`config.mk`:
```
export PLATFORM = ihp-sg13g2
export DESIGN_NAME = seq_mult_hs
export DESIGN_NICKNAME = d
export VERILOG_FILES = /design/src/rtl/seq_mult_hs.sv
export SDC_FILE = /design/constraint.sdc
export NUM_CORES = 1
export LEC_CHECK = 0
export ABC_CLOCK_PERIOD_IN_PS = 2250
export BUFFER_PORTS_ARGS = -buffer_cell sg13g2_buf_4
export CAP_MARGIN = 30
export CORE_AREA = 35 35 155 158
export DETAILED_ROUTE_END_ITERATION = 8
export DIE_AREA = 0 0 190 193
export PLACE_DENSITY = 0.75
export SLEW_MARGIN = 5
export SYNTH_ARGS = -nofsm -noshare
export SYNTH_HDL_FRONTEND = slang
export SYNTH_SLANG_ARGS = --single-unit
```
`constraint.sdc`:
```
create_clock -name clk -period 2.25 [get_ports clk]
set_input_delay 0.45 -clock clk [delete_from_list [all_inputs] [get_ports clk]]
set_output_delay 0.45 -clock clk [all_outputs]
set_load 0.01 [all_outputs]
```
`src/rtl/seq_mult_hs.sv`:
```
// seq_mult_hs: sequential shift-add unsigned multiplier with valid/ready handshakes.
// One multiplier (A) bit is consumed per RUN cycle; the product is held in DONE
// until the consumer takes it.
// Optional build macro: SEQ_MULT_EARLY_TERM_EN -- leave RUN as soon as no set A
// bits remain, giving a data-dependent latency reported on out_cycles.
module seq_mult_hs #(
    parameter int unsigned  A_W = 8,
    parameter int unsigned  B_W = 8,
    localparam int unsigned P_W = A_W + B_W,
    localparam int unsigned CW  = $clog2(A_W + 1)
) (
    input  logic           clk,
    input  logic           rst,
    input  logic           in_valid,
    output logic           in_ready,
    input  logic [A_W-1:0] in_a,
    input  logic [B_W-1:0] in_b,
    output logic           out_valid,
    input  logic           out_ready,
    output logic [P_W-1:0] out_p,
    output logic [CW-1:0]  out_cycles
);

    typedef enum logic [1:0] {
        S_IDLE = 2'd0,
        S_RUN  = 2'd1,
        S_DONE = 2'd2
    } state_t;

    state_t         state_q, state_d;
    logic [A_W-1:0] a_sh_q, a_sh_d;
    logic [B_W-1:0] b_reg_q, b_reg_d;
    logic [P_W-1:0] acc_q, acc_d;
    logic [CW-1:0]  idx_q, idx_d;
    logic [CW-1:0]  cnt_q, cnt_d;
    logic [P_W-1:0] out_p_q, out_p_d;
    logic [CW-1:0]  out_cycles_q, out_cycles_d;
    logic           in_ready_q, in_ready_d;
    logic           out_valid_q, out_valid_d;

    logic [P_W-1:0] addend_c;
    logic [P_W-1:0] sum_c;
    logic           last_c;

    // Next-state, datapath and registered-output logic
    always_comb begin
        state_d      = state_q;
        a_sh_d       = a_sh_q;
        b_reg_d      = b_reg_q;
        acc_d        = acc_q;
        idx_d        = idx_q;
        cnt_d        = cnt_q;
        out_p_d      = out_p_q;
        out_cycles_d = out_cycles_q;

        addend_c = a_sh_q[0] ? (P_W'(b_reg_q) << idx_q) : '0;
        sum_c    = acc_q + addend_c;
`ifdef SEQ_MULT_EARLY_TERM_EN
        last_c   = (idx_q == CW'(A_W - 1)) || ((a_sh_q >> 1) == '0);
`else
        last_c   = (idx_q == CW'(A_W - 1));
`endif

        case (state_q)
            S_IDLE: begin
                if (in_valid && in_ready_q) begin
                    state_d = S_RUN;
                    a_sh_d  = in_a;
                    b_reg_d = in_b;
                    acc_d   = '0;
                    idx_d   = '0;
                    cnt_d   = '0;
                end
            end
            S_RUN: begin
                acc_d  = sum_c;
                a_sh_d = a_sh_q >> 1;
                idx_d  = idx_q + CW'(1);
                cnt_d  = cnt_q + CW'(1);
                if (last_c) begin
                    state_d      = S_DONE;
                    out_p_d      = sum_c;
                    out_cycles_d = cnt_q + CW'(1);
                end
            end
            S_DONE: begin
                if (out_ready) begin
                    state_d = S_IDLE;
                end
            end
            default: begin
                state_d = S_IDLE;
            end
        endcase

        in_ready_d  = (state_d == S_IDLE);
        out_valid_d = (state_d == S_DONE);
    end

    // State and datapath registers with synchronous reset
    always_ff @(posedge clk) begin
        if (rst) begin
            state_q      <= S_IDLE;
            a_sh_q       <= '0;
            b_reg_q      <= '0;
            acc_q        <= '0;
            idx_q        <= '0;
            cnt_q        <= '0;
            out_p_q      <= '0;
            out_cycles_q <= '0;
            in_ready_q   <= 1'b1;
            out_valid_q  <= 1'b0;
        end else begin
            state_q      <= state_d;
            a_sh_q       <= a_sh_d;
            b_reg_q      <= b_reg_d;
            acc_q        <= acc_d;
            idx_q        <= idx_d;
            cnt_q        <= cnt_d;
            out_p_q      <= out_p_d;
            out_cycles_q <= out_cycles_d;
            in_ready_q   <= in_ready_d;
            out_valid_q  <= out_valid_d;
        end
    end

    assign in_ready   = in_ready_q;
    assign out_valid  = out_valid_q;
    assign out_p      = out_p_q;
    assign out_cycles = out_cycles_q;

endmodule
```
After elaboration in Yosys (flattened, before gate mapping)
Cells that the tools add are included.
{"block": "word_totals", "ff_bits": 64, "latch_bits": 0, "mem_bits_rw": 0, "mem_bits_ro": 0, "mem_count": 0}
{"block": "classes", "add_sub_neg": 3, "mul": 0, "div": 0, "magnitude_cmp": 0, "eq_ne": 5, "shifts": 1, "mux": 12, "bitwise_logic": 0, "reduce_logical": 7}
{"cell": "16-bit 2-to-1 mux", "count": 2}
{"cell": "16-bit one-hot mux with 2 select lines", "count": 1}
{"cell": "16-bit adder", "count": 1}
{"cell": "4-bit one-hot mux with 2 select lines", "count": 2}
{"cell": "8-bit one-hot mux with 2 select lines", "count": 1}
{"cell": "8-bit by 4-bit << shifter with 16-bit output", "count": 1}
{"cell": "4-bit by 1-bit adder with 4-bit output (second input constant)", "count": 2}
{"cell": "8-bit 2-to-1 mux", "count": 1}
{"cell": "2-bit 2-to-1 mux", "count": 3}
{"cell": "2-bit one-hot mux with 3 select lines", "count": 1}
{"cell": "2-bit AND reduction", "count": 3}
{"cell": "2-bit equality test (second input constant)", "count": 2}
{"cell": "4-bit by 3-bit equality test with 1-bit output (second input constant)", "count": 1}
{"cell": "2-bit logical NOT", "count": 2}
{"cell": "4-bit 2-to-1 mux", "count": 1}
{"cell": "2-bit by 1-bit equality test with 1-bit output (second input constant)", "count": 1}
{"cell": "2-bit inequality test (second input constant)", "count": 1}
{"cell": "2-bit nonzero test", "count": 1}
{"cell": "1-bit logical AND", "count": 1}

Logic depth before layout (Yosys ltp)
Gate-level depths: netlist (run 1).
{"block": "logic_depth", "depth_word": 4, "depth_mapped": 15}

Worst setup path after synthesis (run 1)
OpenSTA, ideal clock, no wires.
{"block": "synth_timing", "kind": "register -> register", "from": "register idx_q[1]", "to": "register out_p_q[13], in the netlist out_p[13]", "setup_time_ns": 0.125, "arrival_time_ns": 1.727, "slack_ns": 0.398, "path_stages_with_launch": 14, "cell_sequence": "dfrbpq_1 > buf_16 > mux2_1 > mux2_1 > a221oi_1 > nand3b_1 > a21o_2 > nand4_1 > a22oi_1 > nor2_1 > xnor2_1 > xnor2_1 > nand2_1 > a21oi_2"}
{"block": "synth_via", "elab_chain_cells": 3, "word_cells_on_any_way": 5}
{"element": "from (decl)", "line": "34", "source": "logic [CW-1:0] idx_q, idx_d;"}
{"element": "from (signal assigned)", "line": "118", "source": "idx_q <= idx_d;"}
{"element": "8-bit by 4-bit << shifter with 16-bit output", "line": "56", "source": "addend_c = a_sh_q[0] ? (P_W'(b_reg_q) << idx_q) : '0;"}
{"element": "16-bit 2-to-1 mux", "line": "56"}
{"element": "16-bit adder", "line": "57", "source": "sum_c = acc_q + addend_c;"}
{"element": "to (signal assigned)", "line": "120", "source": "out_p_q <= out_p_d;"}
{"element": "to (decl)", "line": "36", "source": "logic [P_W-1:0] out_p_q, out_p_d;"}
Parallel ways exist; a longest one is shown, timed or not.
A chain may end at the register's enable or synchronous reset.

Worst setup path after layout (run 1)
{"block": "layout_timing", "from": "register b_reg_q[1]", "to": "register out_p_q[13], in the netlist out_p[13]"}
{"block": "layout_via", "elab_chain_cells": 3}
{"element": "from (decl)", "line": "32", "source": "logic [B_W-1:0] b_reg_q, b_reg_d;"}
{"element": "from (signal assigned)", "line": "116", "source": "b_reg_q <= b_reg_d;"}
{"element": "8-bit by 4-bit << shifter with 16-bit output", "line": "56"}
{"element": "16-bit 2-to-1 mux", "line": "56"}
{"element": "16-bit adder", "line": "57"}
No other way between the ends.

==> results of run 1 <==
## cell usage in the layout, fill, tap and decap left out, types with 4 or more instances in the layout
master,instances
a21o_1,12
a21oi_1,64
a21oi_2,6
a221oi_1,4
a22oi_1,12
and2_1,10
and3_1,5
buf_1,45
buf_2,6
buf_4,42
buf_8,17
dfrbpq_1,60
inv_1,13
mux2_1,9
mux4_1,5
nand2_1,61
nand3_1,22
nand3b_1,12
nor2_1,73
nor2b_1,6
nor3_1,23
o21ai_1,20
or2_1,6
tiehi,63
xnor2_1,24
xor2_1,8
## synthesized netlist by cell type, types with 3 or more instances
cell and number:
and2_1 10, o21ai_1 20, xor2_1 8, nand3_1 22, mux2_1 9, xnor2_1 24
buf_2 7, buf_1 26, nor2b_1 6, a221oi_1 4, nor2_1 73, inv_1 12
nand2_1 61, mux4_1 5, or2_1 6, nand3b_1 12, a22oi_1 12, buf_4 8
dfrbpq_1 63, nand2b_1 3, a21oi_1 64, a21o_1 12, a21oi_2 6, nor3_1 23
and3_1 5
## state kept, by name (all words and copies together), names as in the netlist
name and flops:
state_q 2, cnt_q 4, acc_q 16, a_sh_q 8, idx_q 4, b_reg_q 8, in_ready 1, out_cycles 4
out_p 16
## metrics by stage
stage	hold WS [ns]	setup WS, ns	TNS (ns)
final	0.2784	0.1367	0
after global routing	0.2654	-0.02504	-0.02787
after CTS	0.2654	0.06220	0
after detailed placement	0.2960	0.08072	0
after global placement	0.2866	0.1593	0
after floorplan	0.2792	0.3980	0
## worst max-delay path, delay by kind of cell (launching register included)
family	cells	cell delay [ns]
mux	1	0.14
flops	1	0.29
compound gates	5	0.62
buf+inv	1	0.16
simple gates	4	0.50
xor+xnor	2	0.28
## what timing repair did
action,in CTS,in global routing
setup buffers,0,6
gates resized for setup,0,6
endpoints found under the setup margin,0,11
## kinds of logic (layout without fill, tap and decap cells)
family | count (synthesis) | after routing
xor gates and xnor gates | 32 | 32
buffers and inverters | 57 | 123
DFF | 63 | 63
and+or+nand+nor | 235 | 235
other | 1 | 63
AOI/OAI and AO/OA | 119 | 119
muxes | 15 | 15
## power by group through the flow
stage	combinational, µW	clock (µW)	sequential, µW
after global placement	193	0	1580
after detailed placement	197	0	1580
after global routing	223	920	1570
after floorplan	156	0	1570
final	200	854	1570
after CTS	198	874	1570
## final timing paths
path | start | end
max | b_reg_q[1] | out_p[13]
min | rst | out_p[15]
max reg2reg | b_reg_q[1] | out_p[13]
min reg2reg | out_p[10] | out_p[10]
## metal layers
metal / vias to the layer above / wire length, µm / share of wire (%) / GRT usage (%)
Metal5: - / 5 / 0.034 / 0
Metal2: 1680 / 7845 / 53 / 14.06
Metal4: 2 / 730 / 4.9 / 0
Metal3: 117 / 6210 / 42 / 8.443
Metal1: 2015 / - / - / -
## final cells by class
type	count	area (µm²)	share of cell area (%)
sequential	63	3092	34.17
clock buffer	17	391.9	4.331
clock inverter	1	5.443	0.06016
timing repair buffer	93	999.7	11.05
multi-input combinational	401	4037	44.62
inverter	12	65.32	0.7219
tie	63	457.2	5.053
==> run_summary.xml, run 1 <==
<?xml version="1.0" encoding="UTF-8"?>
<metrics>
  <group name="setup_path">
    <metric name="path_class" unit="">reg2reg</metric>
    <metric name="slowest_delay" unit="ns">0.29</metric>
    <metric name="timing.critical_path.from_type" unit="">flop</metric>
    <metric name="worst_r2r_path_depth" unit="">13</metric>
    <metric name="worst-r2r-setup-slack" unit="ns">0.14</metric>
    <metric name="crit_required" unit="ns">2.46</metric>
    <metric name="cp-end-kind" unit="">flop</metric>
    <metric name="critical_path_data_arrival_time" unit="ns">2.32</metric>
    <metric name="crit_path_max_fanout" unit="">8</metric>
    <metric name="critical_path.cell_chain" unit="">buf_1 -&gt; mux2_1 -&gt; a22oi_1 -&gt; o21ai_1 -&gt; nor2_1 -&gt; a21oi_1 -&gt; and4_1 -&gt; a22oi_1 -&gt; nor2_1 -&gt; xnor2_1 -&gt; xnor2_1 -&gt; nand2_1 -&gt; a21oi_2</metric>
    <metric name="cpMaxStageDelayCell" unit="">dfrbpq_1</metric>
  </group>
  <group name="final_layout">
    <metric name="post_route_cells_drive_above_1_share" unit="%">12.77</metric>
    <metric name="fill_cells" unit="">713</metric>
    <metric name="n_antenna_cell" unit="">0</metric>
    <metric name="synthToLayoutAreaGrowth" unit="%">17.48</metric>
    <metric name="layoutNonFillerInstCount" unit="">650</metric>
    <metric name="fin_nets" unit="">671</metric>
    <metric name="postLayoutCoreUtil" unit="%">64.61</metric>
    <metric name="final_design_area_no_fill" unit="µm²">9048</metric>
  </group>
  <group name="clocking">
    <metric name="cts_tree" unit="">built</metric>
    <metric name="cts_sinks" unit="">63</metric>
    <metric name="clk_pin_slew" unit="ns">0.03</metric>
    <metric name="cts_made_buffers" unit="">17</metric>
    <metric name="clk_latency" unit="ns">0.33</metric>
    <metric name="number_of_hold_buffers_added_after_cts" unit="">0</metric>
    <metric name="cts-root-to-sink-buffers" unit="">2</metric>
    <metric name="htree_levels" unit="">4</metric>
    <metric name="clk_root_buf" unit="">buf_4</metric>
  </group>
  <group name="synthesis">
    <metric name="synth_ff_type" unit="">dfrbpq_1</metric>
    <metric name="dominant_combinational_cell_family_by_area_after_synthesis" unit="">simple AND/OR/NAND/NOR gates</metric>
    <metric name="yosys.area.top_type_share" unit="%">40.07</metric>
    <metric name="synth.ff_latch_count" unit="">63</metric>
    <metric name="synth.yosys.seq_area_share" unit="%">40.07</metric>
    <metric name="synth.lib_cells_used.distinct" unit="">38</metric>
    <metric name="syn_inst" unit="">522</metric>
    <metric name="syn_avg_cell_area" unit="µm²">14.76</metric>
    <metric name="synth_area_leader_cell" unit="">dfrbpq_1</metric>
    <metric name="synth-xor-area-share" unit="%">6.031</metric>
    <metric name="complex_gate_fraction_of_the_synthesized_area" unit="%">15.64</metric>
    <metric name="ys_warn_count" unit="">1</metric>
    <metric name="syn_area" unit="µm²">7702</metric>
    <metric name="yosys.area_share.simple" unit="%">25.89</metric>
    <metric name="synth_mux_area_share" unit="%">4.853</metric>
    <metric name="yosys-top-cells-area" unit="">dfrbpq_1, a21oi_1, nor2_1, nand2_1, xnor2_1</metric>
  </group>
  <group name="run_status">
    <metric name="failed_checks" unit="">max-fanout violations</metric>
    <metric name="status" unit="">complete, but fails checks</metric>
  </group>
  <group name="pwr">
    <metric name="p_leak" unit="µW">0.3599</metric>
    <metric name="power_frac_comb" unit="%">7.6</metric>
    <metric name="total_power" unit="µW">2622</metric>
    <metric name="power.clock.fraction" unit="%">32.6</metric>
    <metric name="power_switching" unit="µW">454.1</metric>
    <metric name="p_int" unit="µW">2168</metric>
    <metric name="powerDensity" unit="nW/µm²">289.8</metric>
    <metric name="power.share.switching" unit="%">17.32</metric>
    <metric name="p_seq_share" unit="%">59.8</metric>
    <metric name="irDropWorstVdd" unit="mV">7.675</metric>
  </group>
  <group name="placed_design">
    <metric name="place.port_buffers" unit="">41</metric>
    <metric name="dp_cells" unit="">626</metric>
    <metric name="placed_cell_area" unit="µm²">8595</metric>
    <metric name="gp_congestion" unit="">0.4986</metric>
    <metric name="dp_hpwl" unit="µm">11870</metric>
  </group>
  <group name="route">
    <metric name="routed_via_density" unit="">5.868</metric>
    <metric name="wire_per_inst" unit="µm">22.76</metric>
    <metric name="drt_wl_total" unit="µm">14790</metric>
    <metric name="first_iter_violations" unit="">166</metric>
    <metric name="dr_total_vias" unit="">3814</metric>
    <metric name="drt-pass1-iter-count" unit="">4</metric>
    <metric name="residual_antenna_violating_net_count_after_detailed_routing" unit="">0</metric>
    <metric name="remaining_drc_errors" unit="">0</metric>
  </group>
  <group name="sta">
    <metric name="timing.slew.headroom" unit="%">85.76</metric>
    <metric name="fmaxAchievable" unit="MHz">473.2</metric>
    <metric name="hold_viol_final" unit="">0</metric>
    <metric name="finalCriticalPeriod" unit="ns">2.113</metric>
    <metric name="final_max_slew_viol_count" unit="">0</metric>
    <metric name="tightest_slew" unit="ns">0.3572</metric>
    <metric name="setup_viol" unit="">0</metric>
    <metric name="drv_fanout" unit="">1</metric>
    <metric name="post-route-period-util" unit="%">93.93</metric>
    <metric name="final.setup_skew" unit="ns">0.005470</metric>
  </group>
  <group name="grt">
    <metric name="tot_gr_track_use" unit="%">5.468</metric>
    <metric name="global_route.overflow_total" unit="">0</metric>
    <metric name="grt_pass1_vias" unit="">3712</metric>
    <metric name="antenna_violations_before_repair" unit="">0</metric>
    <metric name="maximum_number_of_pins_on_one_net_before_global_route_repair" unit="">17</metric>
    <metric name="grt_first_pass_wirelength" unit="µm">23580</metric>
  </group>
  <group name="min_path">
    <metric name="holdCritPathClass" unit="">in2reg</metric>
    <metric name="worst_hold_path_depth" unit="">2</metric>
  </group>
  <group name="floorplan">
    <metric name="floorplan.rows" unit="">31</metric>
    <metric name="die_height" unit="µm">193</metric>
    <metric name="die_area" unit="µm²">36670</metric>
    <metric name="initial_core_util" unit="%">54.99</metric>
    <metric name="die-width" unit="µm">190</metric>
    <metric name="tap_cells" unit="">0</metric>
    <metric name="core" unit="µm²">14010</metric>
    <metric name="io-pin-count" unit="">42</metric>
  </group>
  <group name="job">
    <metric name="maxCapViolations" unit="">0</metric>
  </group>
</metrics>
Note: power is estimated with default switching activity, not from simulation.
==> inputs of run 2 (changes only) <==
Settings changed: ABC_AREA from default to 1, CORE_AREA 35 35 155 158 to 35 35 147 150, DIE_AREA 0 0 190 193 to 0 0 182 185, PLACE_DENSITY 0.75 to 0.76.
==> run_summary.xml, run 2 <==
<?xml version="1.0" encoding="UTF-8"?>
<metrics>
  <group name="synthesis">
    <metric name="syn_avg_cell_area" unit="µm²">13.95</metric>
    <metric name="yosys-top-cells-area" unit="">dfrbpq_1, a21oi_1, nand2_1, o21ai_1, inv_1</metric>
    <metric name="synth_ff_type" unit="">dfrbpq_1</metric>
    <metric name="synth.cells.most_frequent" unit="">nand2_1, a21oi_1, dfrbpq_1</metric>
    <metric name="synth.yosys.seq_area_share" unit="%">45.90</metric>
    <metric name="syn_area" unit="µm²">6724</metric>
    <metric name="syn_inst" unit="">482</metric>
    <metric name="synth.ff_latch_count" unit="">63</metric>
    <metric name="yosys.area.top_type_share" unit="%">45.90</metric>
    <metric name="post-synth-top-count-cell" unit="">nand2_1</metric>
    <metric name="ys_warn_count" unit="">1</metric>
    <metric name="synth.lib_cells_used.distinct" unit="">34</metric>
    <metric name="synth_area_leader_cell" unit="">dfrbpq_1</metric>
  </group>
  <group name="final_layout">
    <metric name="multi_input_comb_area" unit="µm²">3150</metric>
    <metric name="regArea" unit="µm²">3094</metric>
    <metric name="fill_cells" unit="">637</metric>
    <metric name="fin_nets" unit="">643</metric>
    <metric name="layoutNonFillerInstCount" unit="">622</metric>
    <metric name="n_antenna_cell" unit="">0</metric>
    <metric name="postLayoutCoreUtil" unit="%">67.90</metric>
    <metric name="final_cell_mix" unit="">nand2_1, a21oi_1, tiehi</metric>
    <metric name="most_frequent_standard_cell_in_the_layout_excluding_fill_and_tap_cells" unit="">nand2_1</metric>
    <metric name="post_route_cells_drive_above_1_share" unit="%">16.56</metric>
    <metric name="synthToLayoutAreaGrowth" unit="%">23.80</metric>
  </group>
  <group name="grt">
    <metric name="antenna_violations_before_repair" unit="">0</metric>
    <metric name="global_route.overflow_total" unit="">0</metric>
    <metric name="grt_pass1_vias" unit="">3410</metric>
    <metric name="grt_first_pass_wirelength" unit="µm">21170</metric>
    <metric name="maximum_number_of_pins_on_one_net_before_global_route_repair" unit="">17</metric>
    <metric name="tot_gr_track_use" unit="%">5.379</metric>
  </group>
  <group name="setup_path">
    <metric name="path_class" unit="">reg2reg</metric>
    <metric name="timing.critical_path.from_type" unit="">flop</metric>
    <metric name="worst-r2r-setup-slack" unit="ns">0.11</metric>
    <metric name="worst_r2r_path_depth" unit="">22</metric>
    <metric name="worstPathBufferInverterCount" unit="">1</metric>
    <metric name="slowest_delay" unit="ns">0.20</metric>
    <metric name="worst_setup_path_startpoint" unit="">a_sh_q[0]</metric>
    <metric name="crit_required" unit="ns">2.44</metric>
    <metric name="crit-reg2reg-capture" unit="">acc_q[14]</metric>
    <metric name="critical_path_data_arrival_time" unit="ns">2.33</metric>
    <metric name="critical-path-top-cell-by-count" unit="">nand2_2</metric>
    <metric name="critical_path.cell_chain" unit="">inv_4 -&gt; nor3_2 -&gt; nand3_1 -&gt; nor2_2 -&gt; a21oi_2 -&gt; o21ai_1 -&gt; nand2_2 -&gt; nand2_2 -&gt; nand2_2 -&gt; nand2_2 -&gt; nand2_2 -&gt; nand3_1 -&gt; nand3_1 -&gt; nand2_2 -&gt; nand3_1 -&gt; nand3_1 -&gt; nand3b_1 -&gt; nand2_2 -&gt; nand2_2 -&gt; nand2b_2 -&gt; nand3_1 -&gt; a21oi_2</metric>
    <metric name="crit-reg2reg-launch" unit="">a_sh_q[0]</metric>
    <metric name="cp_top_family" unit="">simple AND/OR/NAND/NOR gates</metric>
    <metric name="crit_path_max_fanout" unit="">3</metric>
    <metric name="cpMaxStageDelayCell" unit="">dfrbpq_2</metric>
    <metric name="cp-end-kind" unit="">flop</metric>
  </group>
  <group name="sta">
    <metric name="final_max_slew_viol_count" unit="">0</metric>
    <metric name="setup_viol" unit="">0</metric>
    <metric name="post-route-period-util" unit="%">94.94</metric>
    <metric name="final.setup_skew" unit="ns">0.003067</metric>
    <metric name="hold_viol_final" unit="">0</metric>
    <metric name="timing.slew.headroom" unit="%">84.32</metric>
    <metric name="finalCriticalPeriod" unit="ns">2.136</metric>
    <metric name="total_negative_setup_slack" unit="ns">0</metric>
    <metric name="fmaxAchievable" unit="MHz">468.1</metric>
    <metric name="tightest_slew" unit="ns">0.3931</metric>
    <metric name="whs" unit="ns">0.2714</metric>
    <metric name="setup_repair_after_global_routing_missed_its_margin" unit="">true</metric>
    <metric name="drv_fanout" unit="">1</metric>
  </group>
  <group name="floorplan">
    <metric name="io-pin-count" unit="">42</metric>
    <metric name="die_area" unit="µm²">33670</metric>
    <metric name="tap_cells" unit="">0</metric>
    <metric name="floorplan.rows" unit="">29</metric>
    <metric name="die-width" unit="µm">182</metric>
    <metric name="core" unit="µm²">12260</metric>
    <metric name="die_height" unit="µm">185</metric>
    <metric name="initial_core_util" unit="%">54.85</metric>
  </group>
  <group name="pwr">
    <metric name="irDropWorstVdd" unit="mV">10.14</metric>
    <metric name="p_seq_share" unit="%">59.9</metric>
    <metric name="power_frac_comb" unit="%">8.0</metric>
    <metric name="power_switching" unit="µW">461.4</metric>
    <metric name="power.share.switching" unit="%">17.50</metric>
    <metric name="p_leak" unit="µW">0.2873</metric>
    <metric name="powerDensity" unit="nW/µm²">316.6</metric>
    <metric name="p_int" unit="µW">2174</metric>
    <metric name="power.clock.fraction" unit="%">32.1</metric>
  </group>
  <group name="run_status">
    <metric name="failed_checks" unit="">max-fanout violations</metric>
    <metric name="status" unit="">complete, but fails checks</metric>
  </group>
  <group name="route">
    <metric name="first_iter_violations" unit="">141</metric>
    <metric name="remaining_drc_errors" unit="">0</metric>
    <metric name="drt_wl_total" unit="µm">13140</metric>
    <metric name="wire_per_inst" unit="µm">21.13</metric>
    <metric name="drt-pass1-iter-count" unit="">4</metric>
    <metric name="dr_total_vias" unit="">3367</metric>
    <metric name="residual_antenna_violating_net_count_after_detailed_routing" unit="">0</metric>
    <metric name="routed_via_density" unit="">5.413</metric>
  </group>
  <group name="min_path">
    <metric name="min_from" unit="">rst</metric>
    <metric name="hold_end" unit="">state_q[1]</metric>
    <metric name="holdCritPathClass" unit="">in2reg</metric>
    <metric name="worst_hold_path_depth" unit="">2</metric>
  </group>
  <group name="placed_design">
    <metric name="dp_cells" unit="">594</metric>
    <metric name="place.port_buffers" unit="">41</metric>
    <metric name="gp_congestion" unit="">0.4905</metric>
    <metric name="dp_hpwl" unit="µm">10610</metric>
  </group>
  <group name="clocking">
    <metric name="clk_root_buf" unit="">buf_4</metric>
    <metric name="clk_pin_slew" unit="ns">0.03</metric>
    <metric name="htree_levels" unit="">4</metric>
    <metric name="number_of_hold_buffers_added_after_cts" unit="">0</metric>
    <metric name="cts_sinks" unit="">63</metric>
    <metric name="cts-root-to-sink-buffers" unit="">2</metric>
    <metric name="clk_latency" unit="ns">0.32</metric>
    <metric name="cts_made_buffers" unit="">17</metric>
    <metric name="cts_tree" unit="">built</metric>
  </group>
  <group name="job">
    <metric name="maxCapViolations" unit="">0</metric>
  </group>
</metrics>
-- run 2: cell count changes after synthesis, moves of 7 or more --
cell and change:
nand2_1 +24, xnor2_1 -18, inv_1 +37, a22oi_1 -11
a21o_1 -9, a21oi_1 +15, buf_1 -8, mux2_1 -7
nor3_1 -21, nand2_2 +14, o21ai_1 +31, nor2_1 -48
nand3b_1 -10
-- run 2: final cells by class --
class,instances,area share [%]
flip-flops and latches,63,37.16
inverters,52,3.596
multi-input cells,342,37.84
clock inverters,1,0.06539
clock buffers,17,4.708
tie cells,63,5.493
repair buffers,84,11.14
-- run 2: worst max-delay path by stage --
stage                      to  depth (start not counted)
floorplan           acc_q[14]                         22
global placement    acc_q[14]                         22
detailed placement  acc_q[14]                         22
CTS                 acc_q[14]                         22
global route        acc_q[14]                         22
finish              acc_q[14]                         22
-- run 2: power by group through the flow --
stage | Sequential (µW) | Clock [µW] | Combinational [µW]
after floorplan | 1580 | 0 | 145
after global routing | 1580 | 917 | 237
final | 1580 | 845 | 212
after CTS | 1580 | 866 | 198
after global placement | 1590 | 0 | 194
after detailed placement | 1590 | 0 | 197
-- run 2: kinds of logic (layout without fill, tap and decap cells) --
kind of cell / count (synthesis) / count (layout) / share of synthesized area (%)
AND/OR/NAND/NOR: 186 / 186 / 23.12
AO/OA/AOI/OAI: 139 / 139 / 19.35
buffers and inverters: 76 / 154 / 7.744
flip-flops: 63 / 63 / 45.90
XOR/XNOR: 15 / 15 / 3.238
multiplexers: 2 / 2 / 0.5397
other: 1 / 63 / 0.1079
-- run 2: stage by stage --
step | setup slack (ns) | total power, µW | instance area, µm²
after global placement | 0.1477 | 1784 | 7787
after detailed placement | 0.03203 | 1789 | 7787
after CTS | 0.01465 | 2642 | 8185
final | 0.1139 | 2636 | 8324
after global routing | -0.06605 | 2735 | 8324
after floorplan | 0.2873 | 1730 | 7174
-- run 2: what timing repair did --
item / 4_1_cts / 5_1_grt
hold endpoints to repair: 0 / 0
setup buffers: 0 / 10
endpoints found under the setup margin: 0 / 11
gates resized for setup: 0 / 18
-- run 2: layer usage --
metal	wire length [µm]	up-vias	track usage (%)
Metal3	5417	88	8.209
Metal2	6997	1442	13.76
Metal4	725	0	0.1958
Metal1	-	1837	-
Metal5	0	-	0
-- run 2: worst register-to-register path, stage delays in order, from the launching register on --
cell      delay, ns
dfrbpq_2       0.20
inv_4          0.03
nor3_2         0.15
nand3_1        0.18
nor2_2         0.11
a21oi_2        0.05
o21ai_1        0.14
nand2_2        0.08
nand2_2        0.04
nand2_2        0.05
nand2_2        0.04
nand2_2        0.06
nand3_1        0.07
nand3_1        0.13
nand2_2        0.05
nand3_1        0.10
nand3_1        0.08
nand3b_1       0.13
nand2_2        0.06
nand2_2        0.05
nand2b_2       0.04
nand3_1        0.10
a21oi_2        0.10
